[src/rtl/rom_fetch_sequencer_pkg.sv]
// Shared types and constants for the ROM fetch sequencer: CPU phase encoding,
// fetch FSM states, bus widths and the default NOP opcode.
package rom_fetch_sequencer_pkg;

  localparam int unsigned NIB_W  = 4;
  localparam int unsigned ADDR_W = 12;
  localparam int unsigned BYTE_W = 8;
  localparam int unsigned TMR_W  = 8;

  localparam logic [BYTE_W-1:0] NOP_OPCODE_DEF = 8'h00;

  typedef enum logic [2:0] {
    PH_A1 = 3'd0,
    PH_A2 = 3'd1,
    PH_A3 = 3'd2,
    PH_M1 = 3'd3,
    PH_M2 = 3'd4,
    PH_X1 = 3'd5,
    PH_X2 = 3'd6,
    PH_X3 = 3'd7
  } phase_e;

  typedef enum logic [1:0] {
    FS_IDLE = 2'd0,
    FS_REQ  = 2'd1,
    FS_DONE = 2'd2
  } fetch_state_e;

  // Successor phase; X3 wraps back to A1.
  function automatic phase_e phase_next(input phase_e p);
    return phase_e'(3'(p) + 3'd1);
  endfunction

endpackage

[src/rtl/rom_fetch_sequencer_fetch_timer.sv]
// Saturating fetch-wait counter with a registered flag that is high in the
// TIMEOUT-th consecutive cycle of an outstanding request.
module rom_fetch_sequencer_fetch_timer
  import rom_fetch_sequencer_pkg::*;
#(
  parameter int unsigned TIMEOUT = 15
) (
  input  logic clk,
  input  logic rst_n,
  input  logic clear_i,
  input  logic run_i,
  output logic expired_o
);

  localparam logic [TMR_W-1:0] LIMIT = TMR_W'(TIMEOUT - 1);

  logic [TMR_W-1:0] count_q;
  logic [TMR_W-1:0] count_d;
  logic             expired_q;

  always_comb begin
    count_d = (count_q == '1) ? count_q : count_q + TMR_W'(1);
  end

  always_ff @(posedge clk or negedge rst_n) begin
    if (!rst_n) begin
      count_q   <= '0;
      expired_q <= 1'b0;
    end else if (clear_i) begin
      count_q   <= '0;
      expired_q <= (LIMIT == '0);
    end else if (run_i) begin
      count_q   <= count_d;
      expired_q <= (count_d >= LIMIT);
    end
  end

  assign expired_o = expired_q;

endmodule

[src/rtl/rom_fetch_sequencer.sv]
// Tracks the CPU's 8-phase cycle, fetches each opcode byte over req/ready and
// stalls the core in M1 until it arrives. LAST_FETCH_CACHE_EN adds a last-address hit.
module rom_fetch_sequencer
  import rom_fetch_sequencer_pkg::*;
#(
  parameter int unsigned       TIMEOUT    = 15,
  parameter logic [BYTE_W-1:0] NOP_OPCODE = NOP_OPCODE_DEF
) (
  input  logic              clock,
  input  logic              reset_n,
  input  logic              cpu_sync,
  input  logic [NIB_W-1:0]  cpu_data_o,
  input  logic              cpu_data_en,
  output logic [NIB_W-1:0]  cpu_data_i,
  output logic              cpu_halt,
  input  logic              dbg_halt,
  input  logic [NIB_W-1:0]  ext_data_i,
  output logic              mem_req,
  output logic [ADDR_W-1:0] mem_addr,
  input  logic              mem_ready,
  input  logic [BYTE_W-1:0] mem_data,
  output logic              fetch_timeout
);

  phase_e            phase_q, phase_d, phase_eff_c;
  fetch_state_e      state_q;
  logic [7:0]        addr_lo_q;
  logic [ADDR_W-1:0] mem_addr_q, fetch_addr_c;
  logic [BYTE_W-1:0] opbuf_q;
  logic              buf_valid_q, mem_req_q, fetch_timeout_q;
  logic              halt_c, adv_c, a3_fire_c, start_c;
  logic              fetch_ok_c, fetch_to_c, cache_hit_c, tmr_expired;
  logic              unused_ok_c;

  // Capture does not depend on the CPU's output enable.
  assign unused_ok_c = cpu_data_en;

  // A sync resynchronises the phase even if the stale M1 stall is still showing.
  always_comb begin
    phase_eff_c  = cpu_sync ? PH_A1 : phase_q;
    halt_c       = dbg_halt | ((phase_q == PH_M1) & ~buf_valid_q);
    adv_c        = cpu_sync ? ~dbg_halt : ~halt_c;
    a3_fire_c    = (phase_eff_c == PH_A3) & adv_c;
    fetch_addr_c = {cpu_data_o, addr_lo_q};
    start_c      = a3_fire_c & (state_q == FS_IDLE) & ~cache_hit_c;
    fetch_ok_c   = (state_q == FS_REQ) & ~cpu_sync & mem_ready;
    fetch_to_c   = (state_q == FS_REQ) & ~cpu_sync & ~mem_ready & tmr_expired;
    phase_d      = adv_c ? phase_next(phase_eff_c) : phase_eff_c;
  end

  always_ff @(posedge clock or negedge reset_n) begin
    if (!reset_n) begin
      phase_q   <= PH_A1;
      addr_lo_q <= '0;
    end else begin
      phase_q <= phase_d;
      if (adv_c && phase_eff_c == PH_A1) addr_lo_q[3:0] <= cpu_data_o;
      if (adv_c && phase_eff_c == PH_A2) addr_lo_q[7:4] <= cpu_data_o;
    end
  end

  always_ff @(posedge clock or negedge reset_n) begin
    if (!reset_n) begin
      state_q         <= FS_IDLE;
      opbuf_q         <= '0;
      buf_valid_q     <= 1'b0;
      mem_req_q       <= 1'b0;
      mem_addr_q      <= '0;
      fetch_timeout_q <= 1'b0;
    end else begin
      fetch_timeout_q <= 1'b0;
      case (state_q)
        FS_IDLE: begin
          if (a3_fire_c && cache_hit_c) begin
            buf_valid_q <= 1'b1;
            state_q     <= FS_DONE;
          end else if (a3_fire_c) begin
            buf_valid_q <= 1'b0;
            mem_req_q   <= 1'b1;
            mem_addr_q  <= fetch_addr_c;
            state_q     <= FS_REQ;
          end
        end
        FS_REQ: begin
          if (cpu_sync) begin
            mem_req_q <= 1'b0;
            state_q   <= FS_IDLE;
          end else if (fetch_ok_c) begin
            opbuf_q     <= mem_data;
            buf_valid_q <= 1'b1;
            mem_req_q   <= 1'b0;
            state_q     <= FS_DONE;
          end else if (fetch_to_c) begin
            opbuf_q         <= NOP_OPCODE;
            buf_valid_q     <= 1'b1;
            mem_req_q       <= 1'b0;
            fetch_timeout_q <= 1'b1;
            state_q         <= FS_DONE;
          end
        end
        FS_DONE: begin
          if (cpu_sync || (phase_q == PH_M2 && adv_c)) state_q <= FS_IDLE;
        end
        default: state_q <= FS_IDLE;
      endcase
    end
  end

`ifdef LAST_FETCH_CACHE_EN
  logic [ADDR_W-1:0] tag_q;
  logic              tag_valid_q;

  // opbuf always holds the byte for tag_q while the tag is valid.
  always_ff @(posedge clock or negedge reset_n) begin
    if (!reset_n) begin
      tag_q       <= '0;
      tag_valid_q <= 1'b0;
    end else if (fetch_ok_c) begin
      tag_q       <= mem_addr_q;
      tag_valid_q <= 1'b1;
    end else if (fetch_to_c) begin
      tag_valid_q <= 1'b0;
    end
  end

  assign cache_hit_c = tag_valid_q & (tag_q == fetch_addr_c);
`else
  assign cache_hit_c = 1'b0;
`endif

  rom_fetch_sequencer_fetch_timer #(
    .TIMEOUT (TIMEOUT)
  ) u_fetch_timer (
    .clk       (clock),
    .rst_n     (reset_n),
    .clear_i   (start_c),
    .run_i     (state_q == FS_REQ),
    .expired_o (tmr_expired)
  );

  always_comb begin
    cpu_data_i = ext_data_i;
    if (phase_q == PH_M1)      cpu_data_i = opbuf_q[7:4];
    else if (phase_q == PH_M2) cpu_data_i = opbuf_q[3:0];
  end

  assign cpu_halt      = halt_c;
  assign mem_req       = mem_req_q;
  assign mem_addr      = mem_addr_q;
  assign fetch_timeout = fetch_timeout_q;

endmodule

[config.mk]
export PLATFORM = ihp-sg13g2
export DESIGN_NAME = rom_fetch_sequencer
export DESIGN_NICKNAME = d
export VERILOG_FILES = /design/src/rtl/rom_fetch_sequencer_pkg.sv /design/src/rtl/rom_fetch_sequencer_fetch_timer.sv /design/src/rtl/rom_fetch_sequencer.sv
export SDC_FILE = /design/constraint.sdc
export NUM_CORES = 1
export LEC_CHECK = 0
export BUFFER_PORTS_ARGS = -buffer_cell sg13g2_buf_2
export CORE_MARGIN = 25
export CORE_UTILIZATION = 40
export CTS_CLUSTER_SIZE = 4
export DETAILED_ROUTE_END_ITERATION = 10
export PLACE_DENSITY = 0.68
export SLEW_MARGIN = 15
export SYNTH_ARGS = -nofsm -noshare
export SYNTH_HDL_FRONTEND = slang
export SYNTH_SLANG_ARGS = --single-unit
[constraint.sdc]
create_clock -name clock -period 2.1 [get_ports clock]
set_input_delay 0.105 -clock clock [delete_from_list [all_inputs] [get_ports clock]]
set_output_delay 0.105 -clock clock [all_outputs]
set_load 0.05 [all_outputs]
Word level (Yosys, flattened, before mapping) --
Cells that the tools add are included.
Word-level totals: flip-flop bits (word level) 45, input bits 22, output and inout port bits 19
Operators by class: add/sub/neg operators 2, $lt $le $gt $ge 1, equality and inequality tests 12, muxes and demuxes 32, bitwise gates (word level) 13, reductions and logical operators 14
Operators by type and width (count):
- $mux W8 | 5
- $mux W1 | 15
- $mux W2 | 5
- $reduce_and A3 Y1 | 3
- $add A8 B1 Y8 const B | 1
- $eq A8 B8 Y1 const B | 1
- $ge A8 B4 Y1 const B | 1
- $mux W4 | 2
- $and A1 B1 Y1 | 7
- $eq A3 B2 Y1 const B | 2
- $mux W3 | 2
- $ne A2 B2 Y1 const B | 3
- $pmux W2 S3 | 1
- $reduce_bool A2 Y1 | 3
- $not A1 Y1 | 5
- $ne A4 B4 Y1 const B | 1
- $pmux W1 S2 | 2
- $reduce_and A4 Y1 | 1
- $add A3 B1 Y3 const B | 1
- $eq A3 B1 Y1 const B | 1
- $eq A3 B3 Y1 const B | 1
- $logic_and A1 B1 Y1 | 3
- $logic_not A3 Y1 | 1
- $ne A3 B3 Y1 const B | 1
- 6 further kinds | 6

Depth between registers and ports, before layout --
Gate-level depths: netlist of run 1.
depth in word-level cells 9, depth in mapped cells 7

Cells and area by module --
Synthesis of run 1 repeated with hierarchy kept, for this count alone.
Unflattened totals: cells, all modules 215, area total of the unflattened synthesis 3960.8 sq um
Modules (own cells, without submodules):
- rom_fetch_sequencer | times used 1, cells each 163, area an instance 3128.0 sq um, sequential area each 1763.6 sq um
- rom_fetch_sequencer_fetch_timer | times used 1, cells each 52, area an instance 832.8 sq um, sequential area each 440.9 sq um

Worst setup path after synthesis of run 1 --
No wires, ideal clock.
path kind register to output, from register phase_q[0], to output cpu_data_i[0], arrival 1.031 ns, setup slack 0.964 ns, cell stages (with the launch flop) 6, path buffers 1, cell sequence dfrbpq_1 > buf_1 > nor2_1 > a21oi_1 > nor2b_1 > nor3_1
Between the ends: cells in the longest elaborated chain, start to end 3, elaborated cells between the ends (all ways) 4, classes of those cells eq/ne (2); mux (2)
Ends and longest elaborated chain:
- from (decl) | line rom_fetch_sequencer.sv:25 | phase_e phase_q, phase_d, phase_eff_c;
- from (signal assigned) | line rom_fetch_sequencer.sv:56 | phase_q <= phase_d;
- $eq A3 B3 Y1 | line rom_fetch_sequencer.sv:144 | else if (phase_q == PH_M2) cpu_data_i = opbuf_q[3:0];
- $mux W4 | line rom_fetch_sequencer.sv:144
- $mux W4 (*) | line rom_fetch_sequencer.sv:143 | if (phase_q == PH_M1) cpu_data_i = opbuf_q[7:4];
- to (decl) | line rom_fetch_sequencer.sv:14 | output logic [NIB_W-1:0] cpu_data_i,
Mark *: on every way between the ends. The rest lies on a longest branch, timed or not.

Worst setup path after layout of run 1 --
from register phase_q[0], to output cpu_data_i[3]
Same word-level chain as after synthesis.

==> results of run 1 <==
==> Yosys cell counts, types with 2 or more instances <==
master / instances
dfrbpq_1: 45
nor2_1: 23
mux2_1: 21
o21ai_1: 16
inv_1: 15
nor3_1: 15
nand2_1: 13
a21oi_1: 11
nor2b_1: 10
buf_2: 5
nand3_1: 4
or2_1: 4
and3_1: 3
a21o_1: 2
a22oi_1: 2
buf_1: 2
buf_8: 2
nand2b_1: 2
nand3b_1: 2
nand4_1: 2
nor3_2: 2
nor4_1: 2
==> per-layer routing <==
metal / vias up / routed length, µm / share of wire / track usage
Metal3: 18 / 3030 / 0.45 / 0.0699
Metal4: 2 / 34 / 0.0051 / 0
Metal2: 665 / 3610 / 0.54 / 0.109
Metal1: 856 / - / - / -
Metal5: - / 3 / 0.00045 / 0
==> registers in the layout, indices dropped and copies added (netlist names) <==
register                 flops
addr_lo_q                    8
buf_valid_q                  1
fetch_timeout                1
mem_addr                    12
mem_req                      1
opbuf_q                      8
phase_q                      3
state_q                      2
u_fetch_timer.count_q        8
u_fetch_timer.expired_o      1
==> final cells by class <==
type                            count  area, µm²  area share
Clock buffer                        9        131      0.0301
Clock inverter                      3       16.3     0.00376
Inverter                           15       81.6      0.0188
Multi-Input combinational cell    139       1450       0.334
Sequential cell                    45       2200       0.507
Timing Repair Buffer               54        463       0.106
==> critical path, stage by stage (launching register included) <==
cell and delay [ps]:
dfrbpq_1 210, buf_1 150, buf_1 170, or3_1 190, nor2_1 60, nor3_1 140
buf_2 180
==> power groups by stage <==
stage               registers (W)  clock network, W  logic, W
floorplan                 0.00170                 0  0.000207
global placement          0.00156                 0  0.000498
detailed placement        0.00157                 0  0.000510
CTS                       0.00156          0.000360  0.000511
global route              0.00158          0.000399  0.000547
finish                    0.00155          0.000352  0.000500
==> stage by stage <==
stage | setup slack (ps) | util | power (W)
CTS | 648 | 0.472 | 0.00243
finish | 659 | 0.472 | 0.00240
floorplan | 964 | - | 0.00191
global route | 530 | 0.472 | 0.00252
detailed placement | 801 | 0.456 | 0.00208
global placement | 826 | 0.456 | 0.00206
==> final timing paths <==
check / to / slack, ps / cells after the start
worst max-delay path: cpu_data_i[3] / 660 / 6
worst min-delay path: phase_q[2] / 40 / 2
worst max register to register: mem_addr[8] / 780 / 5
worst min register to register: opbuf_q[5] / 290 / 2
max in group asynchronous: phase_q[0] / 1470 / 3
min in group asynchronous: mem_addr[6] / 100 / 1
==> kinds of logic after synthesis <==
logic type             after synthesis
and+or+nand+nor                     87
DFF                                 45
AOI/OAI and AO/OA                   31
buffers and inverters               25
muxes                               21
==> results.yml, run 1 <==
status:
  outcome: "finished, final reports clean"
logic_synthesis:
  yosys.area_share.simple: 0.202
  synth_fp_nets: 231
  synth_cells: 209
  synth_area_leaders: "dfrbpq_1, mux2_1, nor2_1"
  synth.area.mux_share: 0.0987
  synth_comb_area_leader: "simple AND/OR/NAND/NOR gates"
  post_synth.cell_area_avg_um2: 18.5
  ys.flop_type: "dfrbpq_1"
  yosysSeqAreaShare: 0.571
  ys_warn_count: 1
  syn-cell-area_um2: 3860
  synth_top_cell_by_area: "dfrbpq_1"
  synth_compound_area_frac: 0.0757
  synth-xor-area-share: 0
  synth_cell_types: 28
  synth.ff_latch_count: 45
  synth_top_area_frac: 0.571
pwr:
  swShare: 0.247
  intPower_w: 0.00181
  leakage_nw: 323
  p_seq_frac: 0.645
  p_clk_frac: 0.146
  switchingPower_w: 0.000594
  power.density_nw_per_um2: 553
  irDropWorstVdd_v: 0.00354
  p_comb_frac: 0.208
global_route:
  grt_pass1_vias: 1639
  grt_first_pass_wirelength_mm: 10.6
  antenna_found_initial: 0
  grt-ovfl-total: 0
  track_usage: 0.0436
  grt_max_degree: 9
sta:
  report.final.slew_viol_count: 0
  max_slew_margin: 0.865
  hold_ws_ps: 36.3
  worst_pin_slew_ps: 338
  hold_viol: 0
  fmaxAchievable_mhz: 694
  fin_crit_sh: 0.686
  grt_setup_unrepaired: "no"
  fanout_violations: 0
  setup_violations: 0
  fin_crit_ps: 1440
  fin_skew_ps: 9.28
  setup_tns_ps: 0
worst_setup_path:
  path_max_fanout: 7
  worstPathArrival_ps: 1340
  startpoint: "phase_q[0]"
  cp.required_ps: 2000
  rr_startpoint: "phase_q[1]"
  cp-start-kind: "flop"
  critPathKind: "flop to output pin"
  worst_setup_path_end_kind: "output pin"
job:
  cap_violations: 0
floorplanning:
  taps: 0
  ios: 41
  start_util: 0.419
  placementRows: 25
  die_w_um: 148
  coreArea_um2: 9210
  die_h_um: 148
  dieArea_um2: 22000
final_layout:
  mostFrequentLayoutCells: "dfrbpq_1, buf_2, nor2_1, mux2_1, inv_1"
  fillers: 553
  area_delta_synth_final_pct: 12.6
  drive_gt1_frac: 0.196
  final_cells: 265
  nets: 286
  layout_commonest_cell: "dfrbpq_1"
  diodes: 0
  fin_area_um2: 4350
route:
  drtPass1Iterations: 4
  drt_iter0_drc: 120
  drtAntennaViolNets: 0
  post_drt_wl_per_cell_um: 25.2
  avgViaCountPerCell: 5.82
  drt_drc_violations_left: 0
  dr_total_vias: 1541
  routed_wl_mm: 6.67
cts:
  cts_root_buffer: "buf_4"
  cts_tree: "done"
  cts_max_path_buffers: 2
  clkTransAtPathRegs_ps: 50
  numClockSinks: 45
  cts_htree_levels: 3
  post_cts_resized: 0
  post-cts-setup-buffers: 0
  numCtsBuffers: 9
  insertion_delay_ps: 230
  ctsHoldBuffers: 0
placement:
  place_area_um2: 4200
  place_hpwl_mm: 5.30
  dp.cells: 253
  io_buffer_count: 39
  gp_congestion: 0.523
hold_path:
  min_from: "cpu_sync"
  hold_path_class: "input port to flop"
Note: power is estimated with default switching activity, not from simulation.
==> run 2: changes to the inputs <==
--- a/config.mk
+++ b/config.mk
@@ -5,12 +5,13 @@
 export SDC_FILE = /design/constraint.sdc
 export NUM_CORES = 1
 export LEC_CHECK = 0
+export ABC_AREA = 1
 export BUFFER_PORTS_ARGS = -buffer_cell sg13g2_buf_2
 export CORE_MARGIN = 25
 export CORE_UTILIZATION = 40
 export CTS_CLUSTER_SIZE = 4
 export DETAILED_ROUTE_END_ITERATION = 10
-export PLACE_DENSITY = 0.68
+export PLACE_DENSITY = 0.69
 export SLEW_MARGIN = 15
 export SYNTH_ARGS = -nofsm -noshare
 export SYNTH_HDL_FRONTEND = slang
==> constraint.sdc (replaced) <==
create_clock -name clock -period 1.4 [get_ports clock]
set_input_delay 0.07 -clock clock [delete_from_list [all_inputs] [get_ports clock]]
set_output_delay 0.07 -clock clock [all_outputs]
set_load 0.05 [all_outputs]
==> run 2 against run 1 <==
Effect of this change:
- final area increased by 3.5%
- flip-flop and latch count unchanged
- register-to-register slack got worse by 570 ps
- synthesized cell count increased by 12%
- clock skew decreased by 5.9 ps
- synthesized area decreased by 1.7%
- core utilization increased by 2.1 points
- highest routed layer is now Metal4
==> results.yml, run 2 <==
logic_synthesis:
  synth_top_area_frac: 0.581
  yosysSeqAreaShare: 0.581
  synth_cell_types: 23
  synth_top_cell_by_area: "dfrbpq_1"
  synth_fp_nets: 257
  synth.ff_latch_count: 45
  ys.flop_type: "dfrbpq_1"
  synth_cells: 235
  syn-cell-area_um2: 3790
  synth_area_leaders: "dfrbpq_1, nand2_1, o21ai_1"
  ys_warn_count: 1
  post_synth.cell_area_avg_um2: 16.1
  synth_most_common_cell: "dfrbpq_1"
  ys_top_cells_by_count: "dfrbpq_1, nand2_1, inv_1, o21ai_1, nor2_1"
placement:
  gp_congestion: 0.504
  io_buffer_count: 39
  place_area_um2: 4270
  place_hpwl_mm: 5.24
worst_setup_path:
  ff2ff_setup_slack_ps: 210
  r2r_cells: 8
  cp-start-kind: "flop"
  slowest_stage: "dfrbpq_1"
  path_cells: "nand2_1, nor2_1, buf_2, buf_1, a21oi_1, a22oi_1, buf_2"
  worstPathArrival_ps: 1180
  critPathKind: "flop to output pin"
  rr_startpoint: "phase_q[1]"
  cp-endpoint: "cpu_data_i[0]"
  path_max_fanout: 6
  timing.rr.end: "mem_addr[10]"
  startpoint: "phase_q[1]"
  crit_path_frequent_cell: "buf_2"
  cpPeakStageDelay_ps: 230
  worst_setup_path_end_kind: "output pin"
  cp.required_ps: 1330
global_route:
  grt_pass1_vias: 1760
  grt_max_degree: 9
  track_usage: 0.0438
  antenna_found_initial: 0
  grt-ovfl-total: 0
  grt_first_pass_wirelength_mm: 10.5
final_layout:
  drive_gt1_frac: 0.221
  fillers: 538
  fin_area_um2: 4500
  layout_commonest_cell: "dfrbpq_1"
  mostFrequentLayoutCells: "dfrbpq_1, inv_1, nand2_1, buf_2, o21ai_1"
  seqCellArea_um2: 2210
  multiInputGateArea_um2: 1320
  nets: 324
  area_delta_synth_final_pct: 18.6
  diodes: 0
  largest_reg_flops: 12
route:
  drt-metal2-wl_mm: 3.36
  wl_metal4_um: 32
  drt_iter0_drc: 101
  wl_metal3_mm: 3.17
  drtPass1Iterations: 4
  drt_drc_violations_left: 0
  dr_total_vias: 1611
  avgViaCountPerCell: 5.32
  drtAntennaViolNets: 0
  routed_wl_mm: 6.57
  post_drt_wl_per_cell_um: 21.7
sta:
  report.final.slew_viol_count: 0
  setup_tns_ps: 0
  fmaxAchievable_mhz: 802
  fin_crit_ps: 1250
  worst_pin_slew_ps: 331
  grt_setup_unrepaired: "no"
  setup_violations: 0
  fin_crit_sh: 0.891
  max_slew_margin: 0.868
  fin_skew_ps: 3.40
  hold_viol: 0
  fanout_violations: 0
cts:
  numCtsBuffers: 9
  cts_htree_levels: 3
  cts_tree: "done"
  numClockSinks: 45
  clkTransAtPathRegs_ps: 50
  insertion_delay_ps: 230
  cts_root_buffer: "buf_4"
  cts_max_path_buffers: 2
floorplanning:
  placementRows: 25
  dieArea_um2: 21700
  coreArea_um2: 9120
  die_w_um: 147
  ios: 41
  die_h_um: 147
  taps: 0
  start_util: 0.416
pwr:
  irDropWorstVdd_v: 0.00782
  power.density_nw_per_um2: 880
  leakage_nw: 310
hold_path:
  hold_path_class: "input port to flop"
status:
  outcome: "finished, final reports clean"
job:
  cap_violations: 0
==> run 2: worst min path at each step <==
stage / from / to / slack, ps / depth (start not counted)
finish: mem_data[6] / opbuf_q[6] / 20 / 3
global route: mem_data[5] / opbuf_q[5] / 0.06 / 3
CTS: mem_data[7] / opbuf_q[7] / 3 / 3
detailed placement: mem_ready / fetch_timeout / 230 / 2
global placement: mem_ready / fetch_timeout / 230 / 2
floorplan: cpu_sync / fetch_timeout / 130 / 1
==> run 2: power by group <==
part / switching, W / internal (W)
Clock: 0.000273 / 0.000242
Combinational: 0.000652 / 0.000339
Sequential: 0.000134 / 0.00232
Total: 0.00106 / 0.00290
==> run 2: cell type report <==
type	instances	area share
clock buffer	9	0.0290
timing repair buffer	60	0.130
multi-input combinational	144	0.293
inverter	42	0.0540
sequential	45	0.490
clock inverter	3	0.00363
==> run 2: metal layers <==
metal | vias up | share of wire | global-route usage
Metal2 | 669 | 0.51 | 0.101
Metal4 | 0 | 0.0049 | 0
Metal1 | 928 | - | -
Metal3 | 14 | 0.48 | 0.0771
Metal5 | - | 0 | 0
==> run 2: cell families after synthesis <==
kind of cell	synth area share
xor+xnor	0.0153
mux	0.0191
compound gates	0.135
flops	0.581
simple gates	0.176
buf+inv	0.0732
==> run 2: what timing repair did <==
action	4_1_cts	5_1_grt
hold buffers	2	2
setup buffers	0	0
endpoints found under the hold margin	2	2
endpoints found under the setup margin	0	4
resized for setup	0	4
==> run 2: stage by stage <==
| step | hold WS (ps) | cells | utilization | setup WS [ps] | power, W |
|---|---|---|---|---|---|
| global placement | 235 | 287 | 0.468 | 259 | 0.00344 |
| detailed placement | 229 | 287 | 0.468 | 221 | 0.00347 |
| floorplan | 130 | 235 | - | 307 | 0.00315 |
| finish | 18.9 | 303 | 0.494 | 153 | 0.00396 |
| CTS | 2.77 | 301 | 0.488 | 51.9 | 0.00399 |
| global route | 0.0634 | 303 | 0.494 | 13.5 | 0.00416 |
==> run 2: critical path: cells and delay by family (launching register included) <==
family          cells  cell delay (ps)
buf+inv             3              400
flops               1              230
simple gates        2              170
compound gates      2              140
==> run 3: changes to the inputs <==
--- a/config.mk
+++ b/config.mk
@@ -9,7 +9,8 @@
 export BUFFER_PORTS_ARGS = -buffer_cell sg13g2_buf_2
 export CORE_MARGIN = 25
 export CORE_UTILIZATION = 40
-export CTS_CLUSTER_SIZE = 4
+export CTS_BUF_LIST = sg13g2_buf_8 sg13g2_buf_16
+export CTS_CLUSTER_SIZE = 8
 export DETAILED_ROUTE_END_ITERATION = 10
 export PLACE_DENSITY = 0.69
 export SLEW_MARGIN = 15
==> run 3 against run 2 <==
Effect of this change:
- worst hold slack better by 41 ps
- global-route usage up 0.12 points
- clock skew about the same
- flip-flop and latch count unchanged
- clock-buffer cell count unchanged
- clock power grew 53%
- register-to-register slack barely moved
- setup slack worse by 10 ps
- critical path depth unchanged
- die area did not move
- critical endpoint is now cpu_data_i[3]
- largest cell class unchanged
==> results.yml, run 3 (synthesized netlist as in run 2, its figures left out) <==
final_layout:
  drive_gt1_frac: 0.217
  diodes: 0
  nets: 320
  largest_reg_flops: 12
  layout_commonest_cell: "dfrbpq_1"
  final_cells: 299
  mostFrequentLayoutCells: "dfrbpq_1, inv_1, nand2_1, buf_2, o21ai_1"
  area_delta_synth_final_pct: 18.8
cts:
  cts_max_path_buffers: 2
  ctsHoldBuffers: 0
  clkTransAtPathRegs_ps: 30
  cts_root_buffer: "buf_8"
  numClockSinks: 45
  post-cts-setup-buffers: 0
  post_cts_resized: 0
  insertion_delay_ps: 170
  numCtsBuffers: 9
  cts_htree_levels: 3
  cts_tree: "done"
worst_setup_path:
  worst_setup_path_end_kind: "output pin"
  startpoint: "phase_q[0]"
  rr_startpoint: "phase_q[1]"
  worstPathArrival_ps: 1190
  ff2ff_setup_slack_ps: 210
  cp-start-kind: "flop"
  r2r_cells: 8
  cp-endpoint: "cpu_data_i[3]"
  path_max_fanout: 6
  timing.rr.end: "mem_addr[10]"
  cp.required_ps: 1330
  critPathKind: "flop to output pin"
sta:
  fin_crit_sh: 0.898
  hold_viol: 0
  fmaxAchievable_mhz: 795
  fanout_violations: 0
  max_slew_margin: 0.874
  report.final.slew_viol_count: 0
  fin_skew_ps: 2.97
  worst_pin_slew_ps: 316
  setup_tns_ps: 0
  setup_violations: 0
  fin_crit_ps: 1260
  grt_setup_unrepaired: "no"
placement:
  dp.cells: 287
  io_buffer_count: 39
  gp_congestion: 0.504
  place_hpwl_mm: 5.24
floorplanning:
  taps: 0
  placementRows: 25
  dieArea_um2: 21700
  coreArea_um2: 9120
  start_util: 0.416
  die_h_um: 147
  ios: 41
  die_w_um: 147
route:
  routed_wl_mm: 6.62
  post_drt_wl_per_cell_um: 22.2
  drt_drc_violations_left: 0
  avgViaCountPerCell: 5.39
  drtAntennaViolNets: 0
  drtPass1Iterations: 4
  drt_iter0_drc: 99
  dr_total_vias: 1613
job:
  cap_violations: 0
hold_path:
  hold_path_class: "input port to flop"
global_route:
  grt_first_pass_wirelength_mm: 10.6
  gr-usage-metal3: 0.0752
  grt.busiest_layer: "Metal2"
  track_usage: 0.0450
  grt_pass1_vias: 1756
  use_metal2: 0.108
  antenna_found_initial: 0
  grt_use_metal4: 0.000212
  grt-ovfl-total: 0
  grt_max_degree: 9
pwr:
  irDropWorstVdd_v: 0.00903
  power.density_nw_per_um2: 939
  leakage_nw: 311
status:
  outcome: "finished, final reports clean"
-- run 3: through the flow --
stage	total power, W	hold slack, ps	instance area, µm²	utilization	setup slack [ps]
floorplan	0.00315	130	3790	-	307
global placement	0.00344	235	4270	0.468	259
detailed placement	0.00347	229	4270	0.468	221
CTS	0.00428	48.2	4500	0.494	114
global route	0.00444	51.6	4510	0.494	13.5
finish	0.00423	60.2	4510	0.494	142
-- run 3: cell type report --
| class | count | area (µm²) |
|---|---|---|
| clock buffer | 9 | 212 |
| clock inverter | 3 | 16.3 |
| fill | 540 | 4610 |
| inverter | 42 | 243 |
| multi-input combinational | 144 | 1320 |
| sequential | 45 | 2200 |
| timing repair buffer | 56 | 512 |
-- run 3: worst min path at each step --
stage | startpoint | cells past startpoint | slack, ps | end
floorplan | cpu_sync | 1 | 130 | fetch_timeout
global placement | mem_ready | 2 | 230 | fetch_timeout
detailed placement | mem_ready | 2 | 230 | fetch_timeout
CTS | mem_ready | 2 | 50 | fetch_timeout
global route | mem_ready | 2 | 50 | fetch_timeout
finish | mem_ready | 2 | 60 | fetch_timeout
-- run 3: metal layers --
metal | vias to the layer above | wire length [µm]
Metal4 | 0 | 76
Metal5 | - | 0
Metal3 | 13 | 3130
Metal2 | 681 | 3420
Metal1 | 919 | -
-- run 3: report_power, final --
group	internal (W)	total, W	switching, W
registers	0.00232	0.00246	0.000134
clock network	0.000478	0.000790	0.000312
logic	0.000331	0.000982	0.000651
-- run 3: critical path, stage by stage (launching register included) --
cell and delay (ps):
dfrbpq_1 230, nand2_1 90, nor2_1 90, buf_1 150, buf_1 140, a21oi_1 50, a22oi_1 90, buf_2 170
